===== src/rtl/axis_pattern_check.sv =====
// AXIS sink that checks a counting data pattern and a fixed packet length.
// Define AXIS_PATTERN_CHECK_RAND_READY_EN to drive tready from a 16-bit LFSR.
module axis_pattern_check #(
    parameter int BUS_WIDTH = 2,
    parameter int PKT_LEN   = 16,
    parameter int CNT_WIDTH = 16
) (
    input  logic                   aclk,
    input  logic                   arst,
    input  logic                   s_axis_tvalid,
    output logic                   s_axis_tready,
    input  logic [BUS_WIDTH*8-1:0] s_axis_tdata,
    input  logic                   s_axis_tlast,
    input  logic                   clear,
    output logic [CNT_WIDTH-1:0]   pkt_count,
    output logic [CNT_WIDTH-1:0]   err_count,
    output logic                   data_err,
    output logic                   last_err,
    output logic                   in_pkt
);
    localparam int DW     = BUS_WIDTH * 8;
    localparam int IDX_W  = (PKT_LEN > 1) ? $clog2(PKT_LEN) : 1;
    localparam int CNT_W1 = CNT_WIDTH + 1;
    localparam logic [IDX_W-1:0]     LAST_IDX = IDX_W'(PKT_LEN - 1);
    localparam logic [CNT_WIDTH-1:0] CNT_MAX  = '1;

    typedef enum logic [1:0] {
        IDLE  = 2'd0,
        BODY  = 2'd1,
        FLUSH = 2'd2
    } state_t;

    state_t               state_q, state_d;
    logic [IDX_W-1:0]     beat_idx_q, beat_idx_d;
    logic [DW-1:0]        expected_q, expected_d;
    logic [CNT_WIDTH-1:0] pkt_count_q, pkt_count_d;
    logic [CNT_WIDTH-1:0] err_count_q, err_count_d;
    logic                 data_err_q, data_err_d;
    logic                 last_err_q, last_err_d;
    logic                 tready_q, tready_d;
    logic                 beat, at_end, pkt_ok;
    logic [1:0]           err_inc;
    logic [CNT_WIDTH:0]   err_sum;

    assign beat   = s_axis_tvalid && tready_q;
    assign at_end = (beat_idx_q == LAST_IDX);

`ifdef AXIS_PATTERN_CHECK_RAND_READY_EN
    logic [15:0] lfsr_q, lfsr_d;

    // Taps 16,14,13,11 in right-shift form; free-running and immune to clear.
    assign lfsr_d   = {lfsr_q[0] ^ lfsr_q[2] ^ lfsr_q[3] ^ lfsr_q[5], lfsr_q[15:1]};
    assign tready_d = lfsr_d[0];

    always_ff @(posedge aclk) begin
        if (arst) lfsr_q <= 16'hACE1;
        else      lfsr_q <= lfsr_d;
    end
`else
    assign tready_d = 1'b1;
`endif

    // Framing state machine: next state, beat index and framing verdict.
    always_comb begin
        // NOTE: every signal gets a default first so no path infers a latch.
        state_d    = state_q;
        beat_idx_d = beat_idx_q;
        last_err_d = 1'b0;
        pkt_ok     = 1'b0;
        if (beat) begin
            if (state_q == FLUSH) begin
                if (s_axis_tlast) begin
                    state_d    = IDLE;
                    beat_idx_d = '0;
                end
            end else if (s_axis_tlast) begin
                state_d    = IDLE;
                beat_idx_d = '0;
                pkt_ok     = at_end;
                last_err_d = !at_end;
            end else if (at_end) begin
                state_d    = FLUSH;
                beat_idx_d = '0;
                last_err_d = 1'b1;
            end else begin
                state_d    = BODY;
                beat_idx_d = beat_idx_q + 1'b1;
            end
        end
        if (clear) begin
            state_d    = IDLE;
            beat_idx_d = '0;
            last_err_d = 1'b0;
            pkt_ok     = 1'b0;
        end
    end

    // Data check with resync to received+1, and saturating counters.
    always_comb begin
        expected_d  = expected_q;
        data_err_d  = 1'b0;
        pkt_count_d = pkt_count_q;
        if (beat) begin
            data_err_d = (s_axis_tdata != expected_q);
            expected_d = s_axis_tdata + 1'b1;
        end
        if (pkt_ok && (pkt_count_q != CNT_MAX)) pkt_count_d = pkt_count_q + 1'b1;
        err_inc     = {1'b0, data_err_d} + {1'b0, last_err_d};
        err_sum     = {1'b0, err_count_q} + CNT_W1'(err_inc);
        err_count_d = err_sum[CNT_WIDTH] ? CNT_MAX : err_sum[CNT_WIDTH-1:0];
        if (clear) begin
            expected_d  = '0;
            data_err_d  = 1'b0;
            pkt_count_d = '0;
            err_count_d = '0;
        end
    end

    always_ff @(posedge aclk) begin
        // NOTE: sequential state uses non-blocking assignments so all registers sample together.
        if (arst) begin
            state_q     <= IDLE;
            beat_idx_q  <= '0;
            expected_q  <= '0;
            pkt_count_q <= '0;
            err_count_q <= '0;
            data_err_q  <= 1'b0;
            last_err_q  <= 1'b0;
            tready_q    <= 1'b0;
        end else begin
            state_q     <= state_d;
            beat_idx_q  <= beat_idx_d;
            expected_q  <= expected_d;
            pkt_count_q <= pkt_count_d;
            err_count_q <= err_count_d;
            data_err_q  <= data_err_d;
            last_err_q  <= last_err_d;
            tready_q    <= tready_d;
        end
    end

    always_comb begin
        s_axis_tready = tready_q;
        pkt_count     = pkt_count_q;
        err_count     = err_count_q;
        data_err      = data_err_q;
        last_err      = last_err_q;
        in_pkt        = (state_q != IDLE);
    end

endmodule


===== config.mk =====
export PLATFORM = ihp-sg13g2
export DESIGN_NAME = axis_pattern_check
export DESIGN_NICKNAME = d
export VERILOG_FILES = /design/src/rtl/axis_pattern_check.sv
export SDC_FILE = /design/constraint.sdc
export NUM_CORES = 1
export LEC_CHECK = 0
export ABC_AREA = 1
export ABC_CLOCK_PERIOD_IN_PS = 2900
export BUFFER_PORTS_ARGS = -buffer_cell sg13g2_buf_4
export CORE_UTILIZATION = 35
export CTS_CLUSTER_DIAMETER = 50
export DETAILED_ROUTE_END_ITERATION = 12
export GPL_ROUTABILITY_DRIVEN = 0
export HOLD_SLACK_MARGIN = 0.05
export PLACE_DENSITY = 0.61
export SKIP_CTS_REPAIR_TIMING = 1
export SKIP_LAST_GASP = 1
export SLEW_MARGIN = 20
export SYNTH_ARGS = -nofsm -noshare
export SYNTH_HDL_FRONTEND = slang
export SYNTH_SLANG_ARGS = --single-unit

===== constraint.sdc =====
create_clock -name aclk -period 2.9 [get_ports aclk]
set_input_delay 0.58 -clock aclk [delete_from_list [all_inputs] [get_ports aclk]]
set_output_delay 0.58 -clock aclk [all_outputs]
set_load 0.1 [all_outputs]

==> results.ini, run 1 <==
[timing]
slew_headroom_pct = 89.3
timing.final.ws_setup_ns = 0.534
fin_crit_sh_pct = 81.6
finClkSkew_ns = 0.00539
tns_ns = 0
period_minus_slack_ns = 2.37
max_freq_mhz = 423
setup_viol = 0
final_hold_viol_count = 0
slew_viol_final = 0
tightest_slew_ns = 0.269
hold-worst-slack_ns = 0.302
drv_fanout = 1
rsz0062_at_grt = false

[route]
vias = 2415
wl_metal4_um = 152
drtIter0Drc = 98
totalWireLength_mm = 9.27
post_drt_wl_per_cell_um = 19.1
vias_per_cell = 4.98
ant_nets = 0
drc_errors = 0
routed-wl-metal3_mm = 3.75
drtPass1Iterations = 4
wl_metal2_mm = 5.36

[placed_design]
io_buffers = 56
dpl.hpwl_mm = 7.46
place_inst = 461
post-place-ws_ns = 0.210

[final_layout]
antenna_cells = 0
nets = 501
nFillCells = 896
syn_to_final_growth_pct = 31.1
layout.cells.non_filler = 485
multiInputGateArea_um2 = 2350
drive_above_1_share_pct = 19.8
ff_latch_area_um2 = 2790
fin_util_pct = 47.4

[clock_tree]
clock_latency_ns = 0.33
cts_tree = done
cts_buffers = 17
htree_levels = 4
clockBufferDepth = 2
numClockSinks = 57
path_clk_slew_ns = 0.03
cts-root-buf = buf_4

[worst_setup_path]
critical_path_peak_fanout = 8
worst-setup-path-type = flip-flop to flip-flop
arrival_ns = 2.57
startpoint = beat_idx_q[1]
slowest_delay_ns = 0.26
worstPathRequired_ns = 3.10
reg2reg_from = beat_idx_q[1]
endpoint_kind = flip-flop
cp-start-kind = flip-flop
critPathSlowestCell = nand4_1
path_cells = nand2_1 > nor2_1 > nand2_2 > xnor2_1 > and2_2 > a21oi_2 > nor3_2 > nand4_1 > nor3_2 > nand4_1 > nor3_2 > nand4_1 > buf_4 > a21oi_1

[floorplanning]
dieArea_um2 = 25500
coreArea_um2 = 15000
io_pins = 57
initial_core_util_pct = 36.2
die_w_um = 160
num_rows = 32
die_y_um = 160
taps = 0

[grt]
grt_max_degree = 17
overflow = 0
gr-usage-all-layers_pct = 5.20
antenna_found_initial = 0
grt_pass1_wl_mm = 15.0
grt_pass1_vias = 2447

[yosys]
synthSimpleGateAreaFrac_pct = 19.8
seq_area_frac_synth_pct = 51.3
synthMostInstantiatedCell = dfrbpq_1
synth.top_cells.by_count = dfrbpq_1 (57), nor2_1 (47), inv_1 (39)
ys_seq_elements = 57
synth_compound_area_share_pct = 11.9
post-synth-top-area-cell = dfrbpq_1
synth-xor-area-share_pct = 11.5
synth_flop_cell = dfrbpq_1
post_synth_main_area_contributors = dfrbpq_1 (51%), xnor2_1 (6.9%), nor2_1 (6.3%), a21oi_1 (4.8%), xor2_1 (4.5%)
netlist_instances = 343
netlist-cell-type-count = 26
synth_area_um2 = 5440
synth_top_cell_area_share_pct = 51.3
synth_warnings = 1
synth_comb_area_leader = simple AND/OR/NAND/NOR gates
syn_area_per_cell_um2 = 15.9
synthMuxAreaShare_pct = 0

[power]
powerDensity_nw_per_um2 = 255
p_leak_uw = 0.531
ir_drop_mv = 3.10

[run]
drv_cap = 0

[worst_hold_path]
hold_path.startpoint = beat_idx_q[2]
hp-class = flip-flop to flip-flop

[run_status]
status = complete, but fails checks
violations = fanout limit

critical path: cells and delay by family (launching register included):
family | cells | cell delay [ns]
AND/OR/NAND/NOR | 10 | 1.60
AO/OA/AOI/OAI | 2 | 0.16
XOR/XNOR | 1 | 0.09
buffers and inverters | 1 | 0.19
flip-flops | 1 | 0.19
flip-flops by register name, indices dropped and copies added (netlist names):
register / flops
expected_q: 16
beat_idx_q: 4
err_count: 16
pkt_count: 16
s_axis_tready: 1
state_q: 2
last_err: 1
data_err: 1
report_power, final:
| part | switching (uW) | internal (uW) | total [uW] |
|---|---|---|---|
| clock | 232 | 422 | 654 |
| sequential | 4.08 | 1080 | 1080 |
| combinational | 53.1 | 35.2 | 88.3 |
routing by layer:
metal	GRT usage [%]	share of wire [%]	vias up
Metal5	0	0	-
Metal4	0	1.6	0
Metal3	7.84	40	20
Metal2	13.7	58	1025
Metal1	-	-	1370
layout make-up:
cell class	count	share of cell area, %
clock buffers	17	5.49
clock inverters	7	0.534
inverters	40	3.08
multi-input cells	236	32.9
flip-flops and latches	57	39.1
tie cells	57	5.80
repair buffers	71	13.0
through the flow:
step | cell area (um2) | power [uW]
2_1_floorplan | 5850 | 1140
3_3_place_gp | 6700 | 1180
3_5_place_dp | 6700 | 1180
4_1_cts | 7130 | 1840
5_1_grt | 7130 | 1890
6_report | 7130 | 1820
cells in the final DEF (no fill, tap or decap), types with 2 or more instances in the layout:
cell type | netlist | final
a21oi_1 | 29 | 29
nor3_2 | 3 | 3
o21ai_1 | 22 | 22
nand4_1 | 4 | 4
buf_8 | 0 | 16
nand3_1 | 2 | 2
nor2_2 | 2 | 2
nor2_1 | 47 | 47
xnor2_1 | 26 | 26
nor2b_1 | 13 | 13
nand2_2 | 3 | 3
nand2b_1 | 3 | 3
nor3_1 | 15 | 15
a21oi_2 | 12 | 12
buf_4 | 1 | 58
inv_1 | 39 | 46
and2_1 | 5 | 5
xor2_1 | 17 | 17
buf_1 | 8 | 14
nand2_1 | 29 | 29
tiehi | 1 | 57
dfrbpq_1 | 57 | 57
worst paths after layout:
| check | endpoint | slack [ns] | cells after the start |
|---|---|---|---|
| setup / recovery | err_count[3] | 0.53 | 14 |
| hold / removal | beat_idx_q[2] | 0.30 | 2 |
| setup reg to reg | err_count[3] | 0.53 | 14 |
| hold reg to reg | beat_idx_q[2] | 0.30 | 2 |
cells by family after synthesis:
kind of cell    after synthesis
simple gates                129
buf+inv                      49
flops                        57
other cells                   1
xor+xnor                     43
compound gates               64
Note: power is estimated with default switching activity, not from simulation.
==> inputs of run 2 (changes only) <==
--- a/config.mk
+++ b/config.mk
@@ -6,14 +6,14 @@
 export NUM_CORES = 1
 export LEC_CHECK = 0
 export ABC_AREA = 1
-export ABC_CLOCK_PERIOD_IN_PS = 2900
+export ABC_CLOCK_PERIOD_IN_PS = 1910
 export BUFFER_PORTS_ARGS = -buffer_cell sg13g2_buf_4
 export CORE_UTILIZATION = 35
 export CTS_CLUSTER_DIAMETER = 50
 export DETAILED_ROUTE_END_ITERATION = 12
 export GPL_ROUTABILITY_DRIVEN = 0
 export HOLD_SLACK_MARGIN = 0.05
-export PLACE_DENSITY = 0.61
+export PLACE_DENSITY = 0.63
 export SKIP_CTS_REPAIR_TIMING = 1
 export SKIP_LAST_GASP = 1
 export SLEW_MARGIN = 20
==> constraint.sdc (replaced) <==
create_clock -name aclk -period 1.91 [get_ports aclk]
set_input_delay 0.382 -clock aclk [delete_from_list [all_inputs] [get_ports aclk]]
set_output_delay 0.382 -clock aclk [all_outputs]
set_load 0.1 [all_outputs]
==> run 2 against run 1 <==
  * The flow still finishes with violations (fanout limit)
  * Highest routed layer unchanged
  * Sequential cell count is the same
  * Power is 57% higher
  * Die area did not move
  * Wire length grew 7.6%
  * First-iteration DRC count increased by 42%
  * Final cell count is 10% higher
  * Fmax up 27%
  * Critical path depth increased by 2
  * Final area increased by 6.8%
  * Largest cell class unchanged
  * Via count rose by 4.2%
  * Clock skew about the same
==> results.ini, run 2 (synthesis results as in run 1) <==
[timing]
slew_headroom_pct = 89.2  ; about the same
setup_viol = 0  ; unchanged
finClkSkew_ns = 0.00491  ; -0.000478 ns
rsz0062_at_grt = true
hold-worst-slack_ns = 0.180  ; -0.121 ns
max_freq_mhz = 535  ; +27%
drv_fanout = 1  ; unchanged
tightest_slew_ns = 0.270  ; +0.000676 ns
fin_crit_sh_pct = 97.8  ; +16 points
slew_viol_final = 0  ; unchanged
period_minus_slack_ns = 1.87  ; -0.498 ns
final_hold_viol_count = 0  ; unchanged

[final_layout]
nFillCells = 877  ; -2.1%
final_cell_mix = buf_1 (60), buf_4 (58), tiehi (57)
final_common_cell = buf_1
antenna_cells = 0  ; unchanged
fin_util_pct = 50.7  ; +3.2 points
design_area_um2 = 7620  ; +6.8%
ff_latch_area_um2 = 2810  ; +0.52%
syn_to_final_growth_pct = 40.0
drive_above_1_share_pct = 24.5  ; +4.7 points
layout.cells.non_filler = 534  ; +10%
multiInputGateArea_um2 = 2440  ; +4.0%
nets = 542  ; +8.2%

[route]
totalWireLength_mm = 9.97  ; +7.6%
post_drt_wl_per_cell_um = 18.7  ; -2.3%
drc_errors = 0  ; unchanged
drtIter0Drc = 139  ; +42%
vias = 2517  ; +4.2%
ant_nets = 0  ; unchanged
drtPass1Iterations = 4  ; unchanged
vias_per_cell = 4.71  ; -5.3%

[grt]
grt_pass1_vias = 2637  ; +7.8%
grt_pass1_wl_mm = 16.3  ; +8.7%
overflow = 0  ; unchanged
gr-usage-all-layers_pct = 5.64  ; +0.44 points
antenna_found_initial = 0  ; unchanged
grt_max_degree = 17  ; unchanged

[worst_setup_path]
startpoint = expected_q[14]
reg2reg_from = expected_q[14]
worst-setup-path-type = flip-flop to flip-flop
cp-start-kind = flip-flop
arrival_ns = 2.07  ; -0.50 ns
worstPathRequired_ns = 2.11  ; -0.99 ns
endpoint_kind = flip-flop
critical_path_peak_fanout = 5  ; -3

[floorplanning]
taps = 0  ; unchanged
die_w_um = 160  ; unchanged
coreArea_um2 = 15000  ; unchanged
io_pins = 57  ; unchanged
dieArea_um2 = 25500  ; unchanged
die_y_um = 160  ; unchanged
initial_core_util_pct = 36.2  ; unchanged
num_rows = 32  ; unchanged

[run_status]
violations = fanout limit
status = complete, but fails checks

[placed_design]
placed_cell_area_um2 = 7030  ; +4.9%
dpl.hpwl_mm = 8.06  ; +8.0%
io_buffers = 56  ; unchanged
place_inst = 499  ; +8.2%

[power]
ir_drop_mv = 5.30  ; +71%
powerDensity_nw_per_um2 = 374  ; +47%
p_leak_uw = 0.508  ; -4.4%

[worst_hold_path]
hp-class = input pin to flip-flop
hold_path.startpoint = arst

[clock_tree]
clockBufferDepth = 2  ; unchanged
clock_latency_ns = 0.33  ; about the same
htree_levels = 4  ; unchanged
numClockSinks = 57  ; unchanged
cts_tree = done
cts-root-buf = buf_4
path_clk_slew_ns = 0.03  ; about the same
cts_buffers = 17  ; unchanged

[run]
drv_cap = 0  ; unchanged

[run 2: final cells by class]
cell class,count,share of cell area (%)
Clock buffer,25,5.90
Clock inverter,7,0.500
Inverter,40,2.90
Multi-Input combinational cell,236,32.1
Sequential cell,57,36.8
Tie cell,57,5.43
Timing Repair Buffer,112,16.4
[run 2: per-layer routing]
layer   global-route usage (%)  routed length (um)
Metal2                    15.3                5940
Metal4                       0                  83
Metal3                    8.12                3940
Metal5                       0                   0
[run 2: per-stage QoR]
step | worst slack [ns] | TNS (ns) | power [uW]
floorplan | -0.356 | -4.81 | 1740
global placement | -0.186 | -2.80 | 1800
detailed placement | -0.253 | -3.91 | 1800
CTS | -0.0205 | -0.0493 | 2880
global route | -0.181 | -2.15 | 2960
finish | 0.0422 | 0 | 2850
[run 2: final timing paths]
kind	end	slack [ns]	cells past startpoint
min	s_axis_tready	0.18	2
max	err_count[1]	0.04	16
max reg2reg	err_count[1]	0.04	16
min reg2reg	beat_idx_q[2]	0.32	2
[run 2: critical path, stage by stage (launching register included)]
cell	delay (ns)
dfrbpq_2	0.20
xor2_1	0.11
nor2_1	0.05
nand2_1	0.05
nor2_1	0.04
nand2_1	0.05
nand2_2	0.08
nor2_2	0.08
a21oi_2	0.05
nor3_2	0.09
nand4_1	0.15
nor3_2	0.10
nand4_1	0.16
nor3_2	0.11
nand4_1	0.17
buf_2	0.17
a21oi_1	0.09
[run 2: power by group]
part | switching [uW] | internal (uW)
logic | 87.4 | 60.5
clock network | 376 | 688
registers | 6.27 | 1630
total | 469 | 2380
==> inputs of run 3 (changes only) <==
--- a/config.mk
+++ b/config.mk
@@ -8,7 +8,9 @@
 export ABC_AREA = 1
 export ABC_CLOCK_PERIOD_IN_PS = 1910
 export BUFFER_PORTS_ARGS = -buffer_cell sg13g2_buf_4
+export CAP_MARGIN = 10
 export CORE_UTILIZATION = 35
+export CTS_BUF_LIST = sg13g2_buf_16
 export CTS_CLUSTER_DIAMETER = 50
 export DETAILED_ROUTE_END_ITERATION = 12
 export GPL_ROUTABILITY_DRIVEN = 0
==> run 3 against run 2 <==
  * Via count increased by 0.28%
  * Critical path type is now input pin to flip-flop
  * Core utilization increased by 2.8 points
  * The run still ends with fanout limit unresolved
  * Largest power group is now the clock network
  * Count of clock-buffer cells in the layout decreased by 8
  * Wire length increased by 0.47%
  * Sequential share of layout area decreased by 1.9 points
  * Non-clock buffer count increased by 4
==> results.ini, run 3 (synthesis results as in run 1) <==
[run_status]
status = complete, but fails checks
violations = fanout limit

[clock_tree]
clock_latency_ns = 0.22  ; -0.11 ns
htree_levels = 4  ; unchanged
numClockSinks = 57  ; unchanged
path_clk_slew_ns = 0.02  ; about the same
cts-root-buf = buf_16
cts_tree = done
cts_buffers = 17  ; unchanged
clockBufferDepth = 2  ; unchanged

[final_layout]
syn_to_final_growth_pct = 47.9
nets = 546  ; +0.74%
fin_util_pct = 53.5  ; +2.8 points
final_cell_mix = tiehi (57), buf_1 (55), buf_4 (54)
design_area_um2 = 8050  ; +5.6%
drive_above_1_share_pct = 25.1  ; +0.56 points
antenna_cells = 0  ; unchanged
layout.cells.non_filler = 538  ; +0.75%
final_common_cell = tiehi

[floorplanning]
taps = 0  ; unchanged
die_w_um = 160  ; unchanged
io_pins = 57  ; unchanged
coreArea_um2 = 15000  ; unchanged
dieArea_um2 = 25500  ; unchanged
die_y_um = 160  ; unchanged
initial_core_util_pct = 36.2  ; unchanged
num_rows = 32  ; unchanged

[worst_setup_path]
slowest_delay_ns = 0.15  ; -0.05 ns
arrival_ns = 1.96  ; -0.11 ns
critical_path_peak_fanout = 8  ; +3
worstPathRequired_ns = 1.99  ; -0.12 ns
cp_top_family = simple AND/OR/NAND/NOR gates
cp-start-kind = input pin
crit_buf_inv = 3  ; +2
critPathSlowestCell = nand4_1
path_cells = buf_4 > xor2_1 > nor2_1 > nand2_1 > nor2_1 > nand2_1 > nand2_2 > nor2_2 > a21oi_2 > nor3_2 > nand4_1 > nor3_2 > nand4_1 > nor3_2 > nand4_1 > buf_2 > buf_8 > a21oi_2
endpoint_kind = flip-flop
worst-setup-path-type = input pin to flip-flop

[power]
power.switching_uw = 575  ; +23%
powerDensity_nw_per_um2 = 445  ; +19%
seqPwrFrac_pct = 45.9  ; -12 points
ir_drop_mv = 5.76  ; +8.8%
power.share.combinational_pct = 4.2  ; -1.0 points
pwr-share-clk_pct = 49.9  ; +13 points
internal_power_uw = 3000  ; +26%
p_sw_share_pct = 16.1  ; -0.39 points
p_leak_uw = 0.496  ; -2.3%

[placed_design]
placed_cell_area_um2 = 7030  ; unchanged
place_inst = 499  ; unchanged
dpl.hpwl_mm = 8.06  ; unchanged
io_buffers = 56  ; unchanged
post-place-ws_ns = -0.253  ; unchanged

[route]
vias_per_cell = 4.69  ; -0.47%
drc_errors = 0  ; unchanged
totalWireLength_mm = 10.0  ; +0.47%
vias = 2524  ; +0.28%
drtIter0Drc = 110  ; -21%
ant_nets = 0  ; unchanged
post_drt_wl_per_cell_um = 18.6  ; -0.28%
drtPass1Iterations = 4  ; unchanged

[grt]
overflow = 0  ; unchanged
grt_pass1_vias = 2639  ; +0.076%
grt_pass1_wl_mm = 16.3  ; about the same
grt_max_degree = 17  ; unchanged
antenna_found_initial = 0  ; unchanged
gr-usage-all-layers_pct = 5.61  ; -0.027 points

[timing]
rsz0062_at_grt = true
max_freq_mhz = 532  ; -0.71%
slew_viol_final = 0  ; unchanged
period_minus_slack_ns = 1.88  ; +0.0134 ns
setup_viol = 0  ; unchanged
slew_headroom_pct = 89.1  ; -0.16 points
final_hold_viol_count = 0  ; unchanged
tns_ns = 0  ; unchanged
drv_fanout = 1  ; unchanged
tightest_slew_ns = 0.274  ; +0.00411 ns
timing.final.ws_setup_ns = 0.0288  ; -0.0134 ns
fin_crit_sh_pct = 98.5  ; +0.70 points
finClkSkew_ns = 0.0218  ; +0.0169 ns

[worst_hold_path]
hp-class = input pin to flip-flop

[run]
drv_cap = 0  ; unchanged

## run 3: path summary, 6_finish.rpt
| path | startpoint | to | slack, ns | cells past startpoint |
|---|---|---|---|---|
| max | s_axis_tdata[1] | err_count[3] | 0.03 | 18 |
| min reg2reg | beat_idx_q[2] | beat_idx_q[2] | 0.31 | 2 |
| max reg2reg | beat_idx_q[0] | err_count[3] | 0.06 | 15 |
| min | arst | s_axis_tready | 0.29 | 2 |
## run 3: layer usage
layer	wire (um)	up-vias	GRT usage [%]
Metal2	6040	1044	15.0
Metal4	44	0	0
Metal5	0	-	0
Metal3	3930	16	8.25
Metal1	-	1464	-
## run 3: stage by stage
step / hold WS [ns] / power (uW)
2_1_floorplan: 0.274 / 1740
3_3_place_gp: 0.294 / 1800
3_5_place_dp: 0.294 / 1800
4_1_cts: 0.290 / 3600
5_1_grt: 0.254 / 3690
6_report: 0.294 / 3580
## run 3: area by class of cell
| class | count | area (um2) |
|---|---|---|
| clock inverter | 15 | 81.6 |
| timing repair buffer | 116 | 1300 |
| sequential | 57 | 2810 |
| fill | 834 | 6990 |
| inverter | 40 | 221 |
| clock buffer | 17 | 771 |
| tie | 57 | 414 |
| multi-input combinational | 236 | 2450 |
## run 3: power groups by stage
stage / registers [uW] / clock network (uW) / logic (uW)
5_1_grt: 1640 / 1880 / 168
3_3_place_gp: 1650 / 0 / 144
2_1_floorplan: 1660 / 0 / 73.5
6_report: 1640 / 1790 / 150
4_1_cts: 1640 / 1810 / 146
3_5_place_dp: 1660 / 0 / 146
